### config.mk
export PLATFORM = asap7
export DESIGN_NAME = riscv_ex_pipe_stg
export DESIGN_NICKNAME = d
export VERILOG_FILES = /design/src/rtl/riscv_ex_pipe_stg.sv
export SDC_FILE = /design/constraint.sdc
export NUM_CORES = 1
export LEC_CHECK = 0
export BUFFER_PORTS_ARGS = -buffer_cell BUFx2_ASAP7_75t_R
export CAP_MARGIN = 20
export CORE_ASPECT_RATIO = 1.2
export CORE_MARGIN = 2
export CORE_UTILIZATION = 45
export CORNER = TC
export CTS_CLUSTER_DIAMETER = 8
export DETAILED_ROUTE_END_ITERATION = 16
export HOLD_SLACK_MARGIN = 5.0
export PLACE_DENSITY_LB_ADDON = 0.1
export SLEW_MARGIN = 20
export SYNTH_ARGS = -nofsm -noshare
export SYNTH_HDL_FRONTEND = slang
export SYNTH_SLANG_ARGS = --single-unit
### constraint.sdc
# times in ps, capacitances in fF
create_clock -name clk -period 670 [get_ports clk]
set_clock_uncertainty 5 [all_clocks]
set_input_delay 100.5 -clock clk [delete_from_list [all_inputs] [get_ports clk]]
set_output_delay 100.5 -clock clk [all_outputs]
set_load 2 [all_outputs]
### src/rtl/riscv_ex_pipe_stg.sv
// Elastic STAGES-deep integer execute pipe between ID and MEM/WB.
// Carries a sideband tag, supports synchronous flush and tracks occupancy.
`ifndef EX_FUNCT_W
`define EX_FUNCT_W 4
`endif

module riscv_ex_pipe_stg #(
  parameter int DATA_W = 32,
  parameter int STAGES = 2,
  parameter int TAG_W  = 5
) (
  input  logic                          clk,
  input  logic                          rst,
  input  logic                          flush,
  input  logic                          id_ex_rdy,
  output logic                          id_ex_ack,
  input  logic [`EX_FUNCT_W-1:0]        id_ex_funct,
  input  logic [DATA_W-1:0]             id_ex_op1,
  input  logic [DATA_W-1:0]             id_ex_op2,
  input  logic [TAG_W-1:0]              id_ex_tag,
  output logic                          mem_wb_rdy,
  input  logic                          mem_wb_ack,
  output logic [DATA_W-1:0]             mem_wb_data,
  output logic [TAG_W-1:0]              mem_wb_tag,
  output logic [$clog2(STAGES+1)-1:0]   occupancy
);

  localparam int FW  = `EX_FUNCT_W;
  localparam int SHW = $clog2(DATA_W);
  localparam int OW  = $clog2(STAGES+1);

  localparam logic [FW-1:0] EX_NOP  = FW'(0);
  localparam logic [FW-1:0] EX_ADD  = FW'(1);
  localparam logic [FW-1:0] EX_SUB  = FW'(2);
  localparam logic [FW-1:0] EX_OR   = FW'(3);
  localparam logic [FW-1:0] EX_XOR  = FW'(4);
  localparam logic [FW-1:0] EX_AND  = FW'(5);
  localparam logic [FW-1:0] EX_STL  = FW'(6);
  localparam logic [FW-1:0] EX_STLU = FW'(7);
  localparam logic [FW-1:0] EX_SLL  = FW'(8);
  localparam logic [FW-1:0] EX_SRL  = FW'(9);
  localparam logic [FW-1:0] EX_SRA  = FW'(10);

  logic              v_q   [STAGES];
  logic              v_d   [STAGES];
  logic [DATA_W-1:0] d_q   [STAGES];
  logic [TAG_W-1:0]  t_q   [STAGES];
  logic              src_v [STAGES];
  logic [DATA_W-1:0] src_d [STAGES];
  logic [TAG_W-1:0]  src_t [STAGES];
  logic              rdy   [STAGES+1];
  logic [OW-1:0]     occ_q, occ_d;
  logic [DATA_W-1:0] alu;
  logic [SHW-1:0]    shamt;
  logic              in_x, out_x;

  assign shamt = id_ex_op2[SHW-1:0];

  always_comb begin
    alu = '0;
    case (id_ex_funct)
      EX_ADD:  alu = id_ex_op1 + id_ex_op2;
      EX_SUB:  alu = id_ex_op1 - id_ex_op2;
      EX_OR:   alu = id_ex_op1 | id_ex_op2;
      EX_XOR:  alu = id_ex_op1 ^ id_ex_op2;
      EX_AND:  alu = id_ex_op1 & id_ex_op2;
      EX_STL:  alu = DATA_W'($signed(id_ex_op1) < $signed(id_ex_op2));
      EX_STLU: alu = DATA_W'(id_ex_op1 < id_ex_op2);
      EX_SLL:  alu = id_ex_op1 << shamt;
      EX_SRL:  alu = id_ex_op1 >> shamt;
      EX_SRA:  alu = DATA_W'($signed(id_ex_op1) >>> shamt);
      EX_NOP:  alu = '0;
      default: alu = '0;
    endcase
  end

  // Ready ripples back from downstream ack; an empty stage breaks the stall.
  always_comb begin
    rdy[STAGES] = mem_wb_ack;
    for (int i = STAGES-1; i >= 0; i--) begin
      rdy[i] = !v_q[i] || rdy[i+1];
    end
  end

  always_comb begin
    src_v[0] = id_ex_rdy;
    src_d[0] = alu;
    src_t[0] = id_ex_tag;
    for (int i = 1; i < STAGES; i++) begin
      src_v[i] = v_q[i-1];
      src_d[i] = d_q[i-1];
      src_t[i] = t_q[i-1];
    end
    for (int i = 0; i < STAGES; i++) begin
      v_d[i] = flush ? 1'b0 : (rdy[i] ? src_v[i] : v_q[i]);
    end
  end

  assign in_x  = id_ex_rdy && rdy[0];
  assign out_x = v_q[STAGES-1] && mem_wb_ack;

  always_comb begin
    occ_d = occ_q;
    if (flush) begin
      occ_d = '0;
    end else begin
      unique case ({in_x, out_x})
        2'b10:   occ_d = occ_q + OW'(1);
        2'b01:   occ_d = occ_q - OW'(1);
        default: occ_d = occ_q;
      endcase
    end
  end

  always_ff @(posedge clk or posedge rst) begin
    if (rst) begin
      for (int i = 0; i < STAGES; i++) begin
        v_q[i] <= 1'b0;
        d_q[i] <= '0;
        t_q[i] <= '0;
      end
      occ_q <= '0;
    end else begin
      for (int i = 0; i < STAGES; i++) begin
        v_q[i] <= v_d[i];
        if (rdy[i]) begin
          d_q[i] <= src_d[i];
          t_q[i] <= src_t[i];
        end
      end
      occ_q <= occ_d;
    end
  end

  assign id_ex_ack   = rdy[0];
  assign mem_wb_rdy  = v_q[STAGES-1];
  assign mem_wb_data = d_q[STAGES-1];
  assign mem_wb_tag  = t_q[STAGES-1];
  assign occupancy   = occ_q;

endmodule
==> results of run 1 <==
[metal layers]
metal  GRT usage (%)  up-vias
M7                 0        -
M6                 0        0
M5              3.48        0
M4              2.40      156
M3              25.2     1189
M2              25.5    10100
M1                 -     6566
[through the flow]
| stage | instance area, um2 | setup slack [ps] |
|---|---|---|
| finish | 213 | 71.9 |
| floorplan | 207 | 56.3 |
| CTS | 213 | 78.0 |
| global placement | 210 | 29.2 |
| detailed placement | 210 | 18.5 |
| global route | 213 | 57.7 |
[cell type report]
class / instances / area [um2] / share of cell area [%]
multi-input cells: 1412 / 152 / 71.5
flip-flops and latches: 78 / 29.6 / 13.9
repair buffers: 162 / 12.8 / 6.00
inverters: 162 / 7.20 / 3.39
well taps: 170 / 4.96 / 2.33
tie cells: 78 / 3.41 / 1.60
clock buffers: 10 / 1.78 / 0.836
clock inverters: 6 / 0.846 / 0.398
[power by group]
group	total [W]	switching (W)	internal, W	leakage [nW]
logic	0.000379	0.000201	0.000178	142
clock network	0.000116	0.0000581	0.0000577	3.26
registers	0.000150	0.0000116	0.000139	13.6
total	0.000646	0.000271	0.000374	159
[cell families (layout without fill, tap and decap cells)]
logic type,count (synthesis),in the layout,share of synthesized area (%)
simple gates,566,566,25.0
other cells,1,78,0.0215
buf+inv,344,340,10.7
fa+ha+maj,58,58,3.85
compound gates,715,715,40.1
flops,78,78,14.5
xor+xnor,73,73,5.78
[flip-flops by register name (all words and copies together) (netlist names)]
signal,count
mem_wb_tag,5
src_t,5
d_q,32
mem_wb_data,32
src_v,1
mem_wb_rdy,1
occupancy,2
[layout by cell type (no fill, tap or decap), types with 11 or more instances in the layout]
master / Yosys / routed
AND2x2: 132 / 132
AND3x1: 34 / 34
AND4x1: 19 / 19
AO21x1: 209 / 209
AO221x1: 38 / 38
AO32x1: 15 / 15
AOI211x1: 20 / 20
AOI21x1: 35 / 35
BUFx2: 153 / 117
BUFx3: 12 / 40
DFFASRHQNx1: 78 / 78
INVx1: 158 / 157
MAJx2: 55 / 55
NAND2x1: 144 / 144
NOR2x1: 77 / 77
OA211x2: 124 / 124
OA21x2: 155 / 155
OA22x2: 15 / 15
OA33x2: 11 / 11
OAI21x1: 42 / 42
OR2x2: 40 / 40
OR3x1: 80 / 80
OR4x1: 22 / 22
TIEHIx1: 1 / 78
XNOR2x2: 45 / 45
XOR2x2: 24 / 24
[final timing paths]
| kind | end | slack (ps) |
|---|---|---|
| worst min register to register | d_q[49]$_DFFE_PP0P_ | 53 |
| worst max-delay path | d_q[63]$_DFFE_PP0P_ | 72 |
| min in group asynchronous | mem_wb_data[4]$_DFFE_PP0P_ | 62 |
| worst max register to register | d_q[61]$_DFFE_PP0P_ | 225 |
| max in group asynchronous | d_q[61]$_DFFE_PP0P_ | 463 |
| worst min-delay path | d_q[49]$_DFFE_PP0P_ | 53 |
==> summary.md, run 1 <==
| Metric | Value |
|---|---|
| # hold bufs at CTS | `0` |
| Count of clock tree sinks | `78` |
| Area share of the largest cell type after synthesis | `14.5%` |
| Minimum hold slack | `53.4 ps` |
| Max Slew Vio Count | `0` |
| Most common cell in the synthesized netlist | `AO21x1` |
| DP Wirelength | `5270 um` |
| Largest net degree at the start of global routing | `137` |
| Tot GR Track Use | `11.7%` |
| Leak pwr | `159 nW` |
| PD cells | `3040 nW/um2` |
| Core area | `444 um2` |
| Syn Inst Count | `1835` |
| GRT overflow | `0` |
| CP cell instances | `BUFx2 > XNOR2x2 > AND2x2 > AND3x2 > AOI211x1 > OA211x2 > OA21x2 > OA21x2 > MAJx2 > MAJx2 > FAx1 > AO21x1 > OR4x1 > AO221x1 > AO221x1 > AO21x1 > OA33x2` |
| WP data arrival | `642 ps` |
| RSZ-0062 raised after global routing | `no` |
| CP top delay family | `compound AO/OA/AOI/OAI gates` |
| Die area | `639 um2` |
| Final GP Congestion | `0.677` |
| F_max | `1670 MHz` |
| Hold Path Class | `reg -> reg` |
| DRC | `0` |
| Levels on crit path | `17` |
| Async set or reset register ratio after synthesis | `100%` |
| Worst Setup Start Kind | `input port` |
| Ys flop type | `DFFASRHQNx1` |
| DR WL M4 | `600 um` |
| Cells after DPL | `2062` |
| Sequential share of the synthesized area | `14.5%` |
| CP peak stage delay | `42 ps` |
| Initial DRC count | `701` |
| Clock slew at reported path FFs | `18 ps` |
| Worst-case clock buffer depth | `2` |
| Site row count | `85` |
| # nets final | `1984` |
| H-tree depth | `3` |
| Max Cap Viol | `0` |
| DRT M2 WL | `2340 um` |
| Post-synth top area cell | `DFFASRHQNx1` |
| CTS buffer count | `9` |
| Most frequent cells after synthesis | `AO21x1, INVx1, OA21x2` |
| Final Core Density | `47.9%` |
| Setup TNS Final | `0 ps` |
| Detailed Routing Iterations Pass 1 | `4` |
| Starting Density | `45.9%` |
| First-pass GRT wire length | `9340 um` |
| Share of cells above drive strength 1 | `42.6%` |
| Slew headroom | `1.29%` |
| WS Path Type | `in -> reg` |
| Layout area overhead | `4.47%` |
| Mean post-synth cell area | `0.111 um2` |
| Hold Startpoint | `d_q[49]$_DFFE_PP0P_` |
| Cell Area, Synth | `204 um2` |
| M3 WL | `3280 um` |
| Crit path time final | `598 ps` |
| Ant diodes | `0` |
| Top post-synthesis cells by area | `DFFASRHQNx1, AO21x1, OA21x2` |
| Design Power | `0.000646 W` |
| Max Fanout on Critical Path | `9` |
| Setup Buffers After CTS | `0` |
| RR Startpoint | `src_v[0]$_DFFE_PP0P_` |
| Crit path capture type | `flip-flop` |
| Required time of the critical path | `714 ps` |
| Num ports | `119` |
| CTS tree | `done` |
| Run status | `finished, final reports clean` |
| Die width | `23.4 um` |
| # port buffers | `118` |
| Final-layout fill cell count | `2598` |
| Number of synthesized register bits | `78` |
| Via count | `18000` |
| Final WL | `6520 um` |
| Slowest CP cell | `XNOR2x2` |
| Post-CTS sizing | `0` |
| Final Cycle Share | `89.3%` |
| Die Ht | `27.3 um` |
| Yosys cell types | `50` |
| Worst skew pair latency | `56 ps` |
| Critical Path Start | `id_ex_op2[14]` |
| Final ANT Viol Nets | `0` |
| Vias in the first global route | `15400` |
| Final Hold Fails | `0` |
| Vias/cell | `8.66` |
| VDD IR-drop max | `1230 uV` |
| DR WL/cell | `3.14 um` |
| Cells on worst reg2reg path | `9` |
| Synth warnings | `1` |
| Hold Crit Depth | `1` |
| Worst slew pin tran | `316 ps` |
| Worst Path Buf+Inv | `1` |
| Cell Count, Final, Fillers Out | `2078` |
| Uppermost routed layer | `M5` |
| Clock Tree Root | `BUFx8` |
| Setup Viol. Count Final | `0` |
No activity file was read; power rests on OpenSTA's default activity.
==> inputs of run 2 (changes only) <==
- CELL_PAD_IN_SITES_DETAIL_PLACEMENT: unset -> 0
- CELL_PAD_IN_SITES_GLOBAL_PLACEMENT: unset -> 1
==> run 2 against run 1 <==
Die area is the same. Via count about the same. Clock power shrank 5%. Design area shrank 0.21%. Critical path type unchanged. Critical endpoint unchanged. Largest power group unchanged.
==> summary.md, run 2 (synthesis results as in run 1) <==
| Metric | Value |
|---|---|
| Run status | `finished, final reports clean (unchanged)` |
| R2r setup slk | `245 ps (was 225 ps)` |
| RSZ-0062 raised after global routing | `no (unchanged)` |
| Die width | `23.4 um (unchanged)` |
| Clock share of power | `17.2% (was 17.9%)` |
| Die area | `639 um2 (unchanged)` |
| Post-DP Area | `210 um2 (about the same)` |
| Slew headroom | `22.6% (was 1.29%)` |
| Post-CTS sizing | `0 (unchanged)` |
| Max Cap Viol | `0 (unchanged)` |
| Worst Setup Start Kind | `input port (unchanged)` |
| # port buffers | `118 (unchanged)` |
| Final WL | `6630 um (was 6520 um)` |
| F_max | `1670 MHz (about the same)` |
| Via count | `18000 (about the same)` |
| CTS tree | `done (unchanged)` |
| CP peak stage delay | `43 ps (was 42 ps)` |
| Initial DRC count | `640 (was 701)` |
| H-tree depth | `3 (unchanged)` |
| Slowest CP cell | `XNOR2x2 (unchanged)` |
| Max Slew Vio Count | `0 (unchanged)` |
| Worst setup path endpoint | `d_q[63]$_DFFE_PP0P_ (unchanged)` |
| Core area | `444 um2 (unchanged)` |
| CP top delay family | `compound AO/OA/AOI/OAI gates (unchanged)` |
| # nets final | `1984 (unchanged)` |
| Flop pwr share | `23.5% (was 23.3%)` |
| PD cells | `3020 nW/um2 (was 3040 nW/um2)` |
| Setup TNS Final | `0 ps (unchanged)` |
| CP cell instances | `BUFx2 > XNOR2x2 > AND2x2 > AND3x2 > AOI211x1 > OA211x2 > OA21x2 > OA21x2 > MAJx2 > MAJx2 > FAx1 > AO21x1 > OR4x1 > AO221x1 > AO221x1 > AO21x1 > OA33x2 (unchanged)` |
| Starting Density | `45.9% (unchanged)` |
| Num ports | `119 (unchanged)` |
| Most frequent cells in the layout | `AO21x1, INVx1, OA21x2 (unchanged)` |
| Worst Path Buf+Inv | `1 (unchanged)` |
| GRT overflow | `0 (unchanged)` |
| Clock slew at reported path FFs | `16 ps (was 18 ps)` |
| Switching Share | `41.5% (was 42.0%)` |
| Levels on crit path | `17 (unchanged)` |
| DP Wirelength | `5320 um (was 5270 um)` |
| Vias/cell | `8.66 (about the same)` |
| Tot GR Track Use | `11.9% (was 11.7%)` |
| Site row count | `85 (unchanged)` |
| Critical Path Start | `id_ex_op2[14] (unchanged)` |
| Commonest non-fill, non-tap cell in the layout | `AO21x1 (unchanged)` |
| Clock Tree Root | `BUFx8 (unchanged)` |
| Gate power share | `59.3% (was 58.8%)` |
| Worst-case clock buffer depth | `2 (unchanged)` |
| Leak pwr | `158 nW (was 159 nW)` |
| Psw | `0.000266 W (was 0.000271 W)` |
| Required time of the critical path | `715 ps (was 714 ps)` |
| RR Endpoint | `d_q[58]$_DFFE_PP0P_ (was d_q[61]$_DFFE_PP0P_)` |
| Ant diodes | `0 (unchanged)` |
| Setup Viol. Count Final | `0 (unchanged)` |
| First-pass GRT wire length | `9430 um (was 9340 um)` |
| Layout area overhead | `4.25% (was 4.47%)` |
| Int Power | `0.000375 W (was 0.000374 W)` |
| Largest net degree at the start of global routing | `136 (was 137)` |
| Share of cells above drive strength 1 | `42.6% (unchanged)` |
| Hold Path Class | `reg -> reg (unchanged)` |
| VDD IR-drop max | `1450 uV (was 1230 uV)` |
| RR Startpoint | `src_v[0]$_DFFE_PP0P_ (unchanged)` |
| # hold bufs at CTS | `0 (unchanged)` |
| WS Path Type | `in -> reg (unchanged)` |
| Count of clock tree sinks | `78 (unchanged)` |
| Worst slew pin tran | `248 ps (was 316 ps)` |
| Post-route cell area | `212 um2 (was 213 um2)` |
| DR WL/cell | `3.19 um (was 3.14 um)` |
| Detailed Routing Iterations Pass 1 | `4 (unchanged)` |
| DRC | `0 (unchanged)` |
| Cells on worst reg2reg path | `8 (was 9)` |
| Vias in the first global route | `15400 (about the same)` |
| CTS buffer count | `9 (unchanged)` |
| Die Ht | `27.3 um (unchanged)` |
| WP data arrival | `644 ps (was 642 ps)` |
| Max Fanout on Critical Path | `9 (unchanged)` |
| Worst skew pair latency | `55 ps (was 56 ps)` |
| Final GP Congestion | `0.657 (was 0.677)` |
| Crit path time final | `599 ps (was 598 ps)` |
| Setup Buffers After CTS | `0 (unchanged)` |
| Final Cycle Share | `89.4% (was 89.3%)` |
| Crit path capture type | `flip-flop (unchanged)` |
| Final ANT Viol Nets | `0 (unchanged)` |
| Final Hold Fails | `0 (unchanged)` |
## run 2: cell types whose count changed in the layout (fill, tap and decap cells not counted)
cell,change
BUFx2,+2
BUFx3,+2
BUFx6f,-2
CKINVDCx5p33,-1
INVx3,+2
INVx4,-1
INVx5,-1
INVx6,-1
## run 2: worst register-to-register path, stage delays in order (launching register included)
cell and delay, ps:
DFFASRHQNx1 95, INVx1 40, AND2x2 37, AO21x1 71, AOI21x1 30, OA211x2 44
OA211x2 43, OAI21x1 12, AO211x2 34
## run 2: worst min-delay path by stage
stage,start,to,cells past startpoint
global route,d_q[49]$_DFFE_PP0P_,d_q[49]$_DFFE_PP0P_,1
floorplan,d_q[57]$_DFFE_PP0P_,d_q[57]$_DFFE_PP0P_,1
detailed placement,d_q[49]$_DFFE_PP0P_,d_q[49]$_DFFE_PP0P_,1
global placement,d_q[47]$_DFFE_PP0P_,d_q[47]$_DFFE_PP0P_,1
finish,d_q[57]$_DFFE_PP0P_,d_q[57]$_DFFE_PP0P_,1
CTS,d_q[49]$_DFFE_PP0P_,d_q[49]$_DFFE_PP0P_,1
## run 2: stage by stage
| stage | instances | total power (W) | hold WS [ps] | setup WS, ps | util, % |
|---|---|---|---|---|---|
| 3_3_place_gp | 2062 | 0.000529 | 54.1 | 28.6 | 47.3 |
| 5_1_grt | 2078 | 0.000662 | 55.0 | 65.3 | 47.8 |
| 6_report | 2078 | 0.000641 | 54.4 | 71.0 | 47.8 |
| 2_1_floorplan | 1912 | 0.000477 | 52.3 | 56.3 | - |
| 3_5_place_dp | 2062 | 0.000530 | 54.9 | 21.8 | 47.3 |
| 4_1_cts | 2078 | 0.000640 | 54.5 | 81.0 | 47.8 |
## run 2: cell type report
| type | instances | area [um2] |
|---|---|---|
| tie cells | 78 | 3.41 |
| fillers | 2532 | 231 |
| flip-flops and latches | 78 | 29.6 |
| clock inverters | 4 | 0.365 |
| clock buffers | 12 | 1.92 |
| well taps | 170 | 4.96 |
| repair buffers | 162 | 12.6 |
| multi-input cells | 1412 | 152 |
| inverters | 162 | 7.20 |
## run 2: power groups by stage
| stage | Combinational (W) | Sequential [W] | Clock, W |
|---|---|---|---|
| floorplan | 0.000325 | 0.000152 | 0 |
| global placement | 0.000376 | 0.000153 | 0 |
| detailed placement | 0.000376 | 0.000153 | 0 |
| CTS | 0.000377 | 0.000151 | 0.000112 |
| global route | 0.000395 | 0.000152 | 0.000116 |
| finish | 0.000380 | 0.000150 | 0.000110 |
## run 2: per-layer routing
| metal | routed length [um] | vias to the layer above | global-route usage [%] |
|---|---|---|---|
| M3 | 3310 | 1186 | 25.3 |
| M2 | 2450 | 10100 | 26.3 |
| M1 | - | 6567 | - |
| M5 | 274 | 4 | 3.28 |
| M6 | 0 | 0 | 0 |
| M4 | 601 | 141 | 2.34 |
| M7 | 0 | - | 0 |
==> inputs of run 3 (changes only) <==
- PLACE_DENSITY: unset -> 0.8
- PLACE_DENSITY_LB_ADDON: 0.1 -> unset
==> run 3 against run 2 <==
Register-to-register slack got worse by 7 ps. Via count decreased by 0.39%. Global-route usage down 0.47 points. Setup slack better by 1.6 ps. Largest cell class unchanged. Largest power group unchanged.
==> summary.md, run 3 (synthesis results as in run 1) <==
| Metric | Value |
|---|---|
| Max Slew Vio Count | `0 (unchanged)` |
| Worst Setup Start Kind | `input port (unchanged)` |
| DR WL M4 | `695 um (was 601 um)` |
| Largest net degree at the start of global routing | `141 (was 136)` |
| Final ANT Viol Nets | `0 (unchanged)` |
| Ant diodes | `0 (unchanged)` |
| Core area | `444 um2 (unchanged)` |
| Layout area overhead | `4.21% (was 4.25%)` |
| F_max | `1670 MHz (about the same)` |
| R2r setup slk | `238 ps (was 245 ps)` |
| RR Endpoint | `d_q[57]$_DFFE_PP0P_ (was d_q[58]$_DFFE_PP0P_)` |
| Final WL | `6300 um (was 6630 um)` |
| Crit path capture type | `flip-flop (unchanged)` |
| Max Cap Viol | `0 (unchanged)` |
| Num ports | `119 (unchanged)` |
| Worst skew pair latency | `55 ps (about the same)` |
| Required time of the critical path | `713 ps (was 715 ps)` |
| Vias in the first global route | `15300 (was 15400)` |
| Reg area | `29.6 um2 (unchanged)` |
| PD cells | `3000 nW/um2 (was 3020 nW/um2)` |
| CP top delay family | `compound AO/OA/AOI/OAI gates (unchanged)` |
| First-pass GRT wire length | `9190 um (was 9430 um)` |
| Initial DRC count | `554 (was 640)` |
| RR Startpoint | `mem_wb_rdy$_DFFE_PP0P_ (was src_v[0]$_DFFE_PP0P_)` |
| GRT overflow | `0 (unchanged)` |
| CTS tree | `done (unchanged)` |
| Count of clock tree sinks | `78 (unchanged)` |
| # hold bufs at CTS | `0 (unchanged)` |
| Final-layout fill cell count | `2493 (was 2532)` |
| Run status | `finished, final reports clean (unchanged)` |
| Post-route cell area | `212 um2 (about the same)` |
| # port buffers | `118 (unchanged)` |
| Design Power | `0.000637 W (was 0.000641 W)` |
| Setup TNS Final | `0 ps (unchanged)` |
| Leak pwr | `158 nW (about the same)` |
| CTS buffer count | `9 (unchanged)` |
| DR WL/cell | `3.04 um (was 3.19 um)` |
| Cells after DPL | `2060 (was 2062)` |
| Cell Count, Final, Fillers Out | `2075 (was 2078)` |
| M3 WL | `3150 um (was 3310 um)` |
| Setup Viol. Count Final | `0 (unchanged)` |
| Most frequent cells in the layout | `AO21x1, INVx1, OA21x2 (unchanged)` |
| H-tree depth | `3 (unchanged)` |
| Worst slew pin tran | `244 ps (was 248 ps)` |
| WS Path Type | `in -> reg (unchanged)` |
| DP Wirelength | `5100 um (was 5320 um)` |
| CP peak stage delay | `42 ps (was 43 ps)` |
| Die area | `639 um2 (unchanged)` |
| RSZ-0062 raised after global routing | `no (unchanged)` |
| Via count | `17900 (was 18000)` |
| CP cell instances | `BUFx2 > XNOR2x2 > AND2x2 > AND3x2 > AOI211x1 > OA211x2 > OA21x2 > OA21x2 > MAJx2 > MAJx2 > FAx1 > AO21x1 > OR4x1 > AO221x1 > AO221x1 > AO21x1 > OA33x2 (unchanged)` |
| Final Hold Fails | `0 (unchanged)` |
| Starting Density | `45.9% (unchanged)` |
| Final Core Density | `47.8% (about the same)` |
| Post-CTS sizing | `0 (unchanged)` |
| Clock Tree Root | `BUFx8 (unchanged)` |
| Final GP Congestion | `0.669 (was 0.657)` |
| Vias/cell | `8.64 (was 8.66)` |
| Slew headroom | `23.8% (was 22.6%)` |
| Tot GR Track Use | `11.4% (was 11.9%)` |
| Share of cells above drive strength 1 | `42.5% (was 42.6%)` |
| Hold Startpoint | `d_q[49]$_DFFE_PP0P_ (was d_q[57]$_DFFE_PP0P_)` |
| # nets final | `1982 (was 1984)` |
| VDD IR-drop max | `1250 uV (was 1450 uV)` |
| Setup Buffers After CTS | `0 (unchanged)` |
| Crit path time final | `597 ps (was 599 ps)` |
| WP data arrival | `641 ps (was 644 ps)` |
| Clock slew at reported path FFs | `15 ps (was 16 ps)` |
| Multi-input logic area | `152 um2 (unchanged)` |
| DRT M2 WL | `2140 um (was 2450 um)` |
| Worst hold endpoint | `d_q[49]$_DFFE_PP0P_ (was d_q[57]$_DFFE_PP0P_)` |
| Die Ht | `27.3 um (unchanged)` |
| Max Fanout on Critical Path | `9 (unchanged)` |
| Site row count | `85 (unchanged)` |
| Slowest CP cell | `XNOR2x2 (unchanged)` |
| Hold Path Class | `reg -> reg (unchanged)` |
| DRC | `0 (unchanged)` |
| Post-DP Area | `210 um2 (about the same)` |
| Worst-case clock buffer depth | `2 (unchanged)` |
| Final Cycle Share | `89.2% (was 89.4%)` |
| Worst Path Buf+Inv | `1 (unchanged)` |
| Detailed Routing Iterations Pass 1 | `5 (was 4)` |
| Die width | `23.4 um (unchanged)` |
| Hold Crit Depth | `1 (unchanged)` |
| Cells on worst reg2reg path | `9 (was 8)` |
| Commonest non-fill, non-tap cell in the layout | `AO21x1 (unchanged)` |
-- run 3: changes by cell type in the layout (fill, tap and decap cells not counted) --
cell	previous run	this run
BUFx3	42	39
BUFx8	9	11
INVx3	3	1
INVx4	1	2
INVx5	1	0
-- run 3: per-layer routing --
metal	GRT usage, %	vias to the layer above	share of wire, %
M1	-	6562	-
M2	24.6	9959	34
M3	24.2	1254	50
M4	2.64	150	11
M5	3.58	4	4.9
M6	0.00949	2	0
M7	0.114	-	0.095
-- run 3: cell type report --
type / count / area share (%)
Clock buffer: 13 / 0.976
Clock inverter: 2 / 0.0962
Inverter: 162 / 3.40
Multi-Input combinational cell: 1412 / 71.7
Sequential cell: 78 / 13.9
Tap cell: 170 / 2.34
Tie cell: 78 / 1.61
Timing Repair Buffer: 160 / 5.93
-- run 3: worst max-delay path by stage --
stage,start,to,slack [ps],depth (start not counted)
2_1_floorplan,id_ex_op2[3],d_q[63]$_DFFE_PP0P_,56,17
3_3_place_gp,id_ex_op2[14],d_q[63]$_DFFE_PP0P_,25,17
3_5_place_dp,id_ex_op2[14],d_q[63]$_DFFE_PP0P_,23,17
4_1_cts,id_ex_op2[14],d_q[63]$_DFFE_PP0P_,82,17
5_1_grt,id_ex_op2[14],d_q[63]$_DFFE_PP0P_,66,17
6_report,id_ex_op2[14],d_q[63]$_DFFE_PP0P_,73,17
-- run 3: through the flow --
step	hold slack (ps)	worst slack (ps)
global route	55.1	66.0
detailed placement	54.3	23.4
global placement	53.9	24.6
floorplan	52.3	56.3
CTS	53.9	81.6
finish	53.5	72.6
-- run 3: worst reg2reg max path: cells and delay by family (launching register included) --
kind,cells,stage delay [ps]
DFF,1,74
and+or+nand+nor,2,63
buffers and inverters,1,47
AOI/OAI and AO/OA,6,221
-- run 3: where the power goes --
group | internal [W] | switching [W]
Clock | 0.0000602 | 0.0000485
Sequential | 0.000139 | 0.0000113
Combinational | 0.000178 | 0.000200
Total | 0.000377 | 0.000260
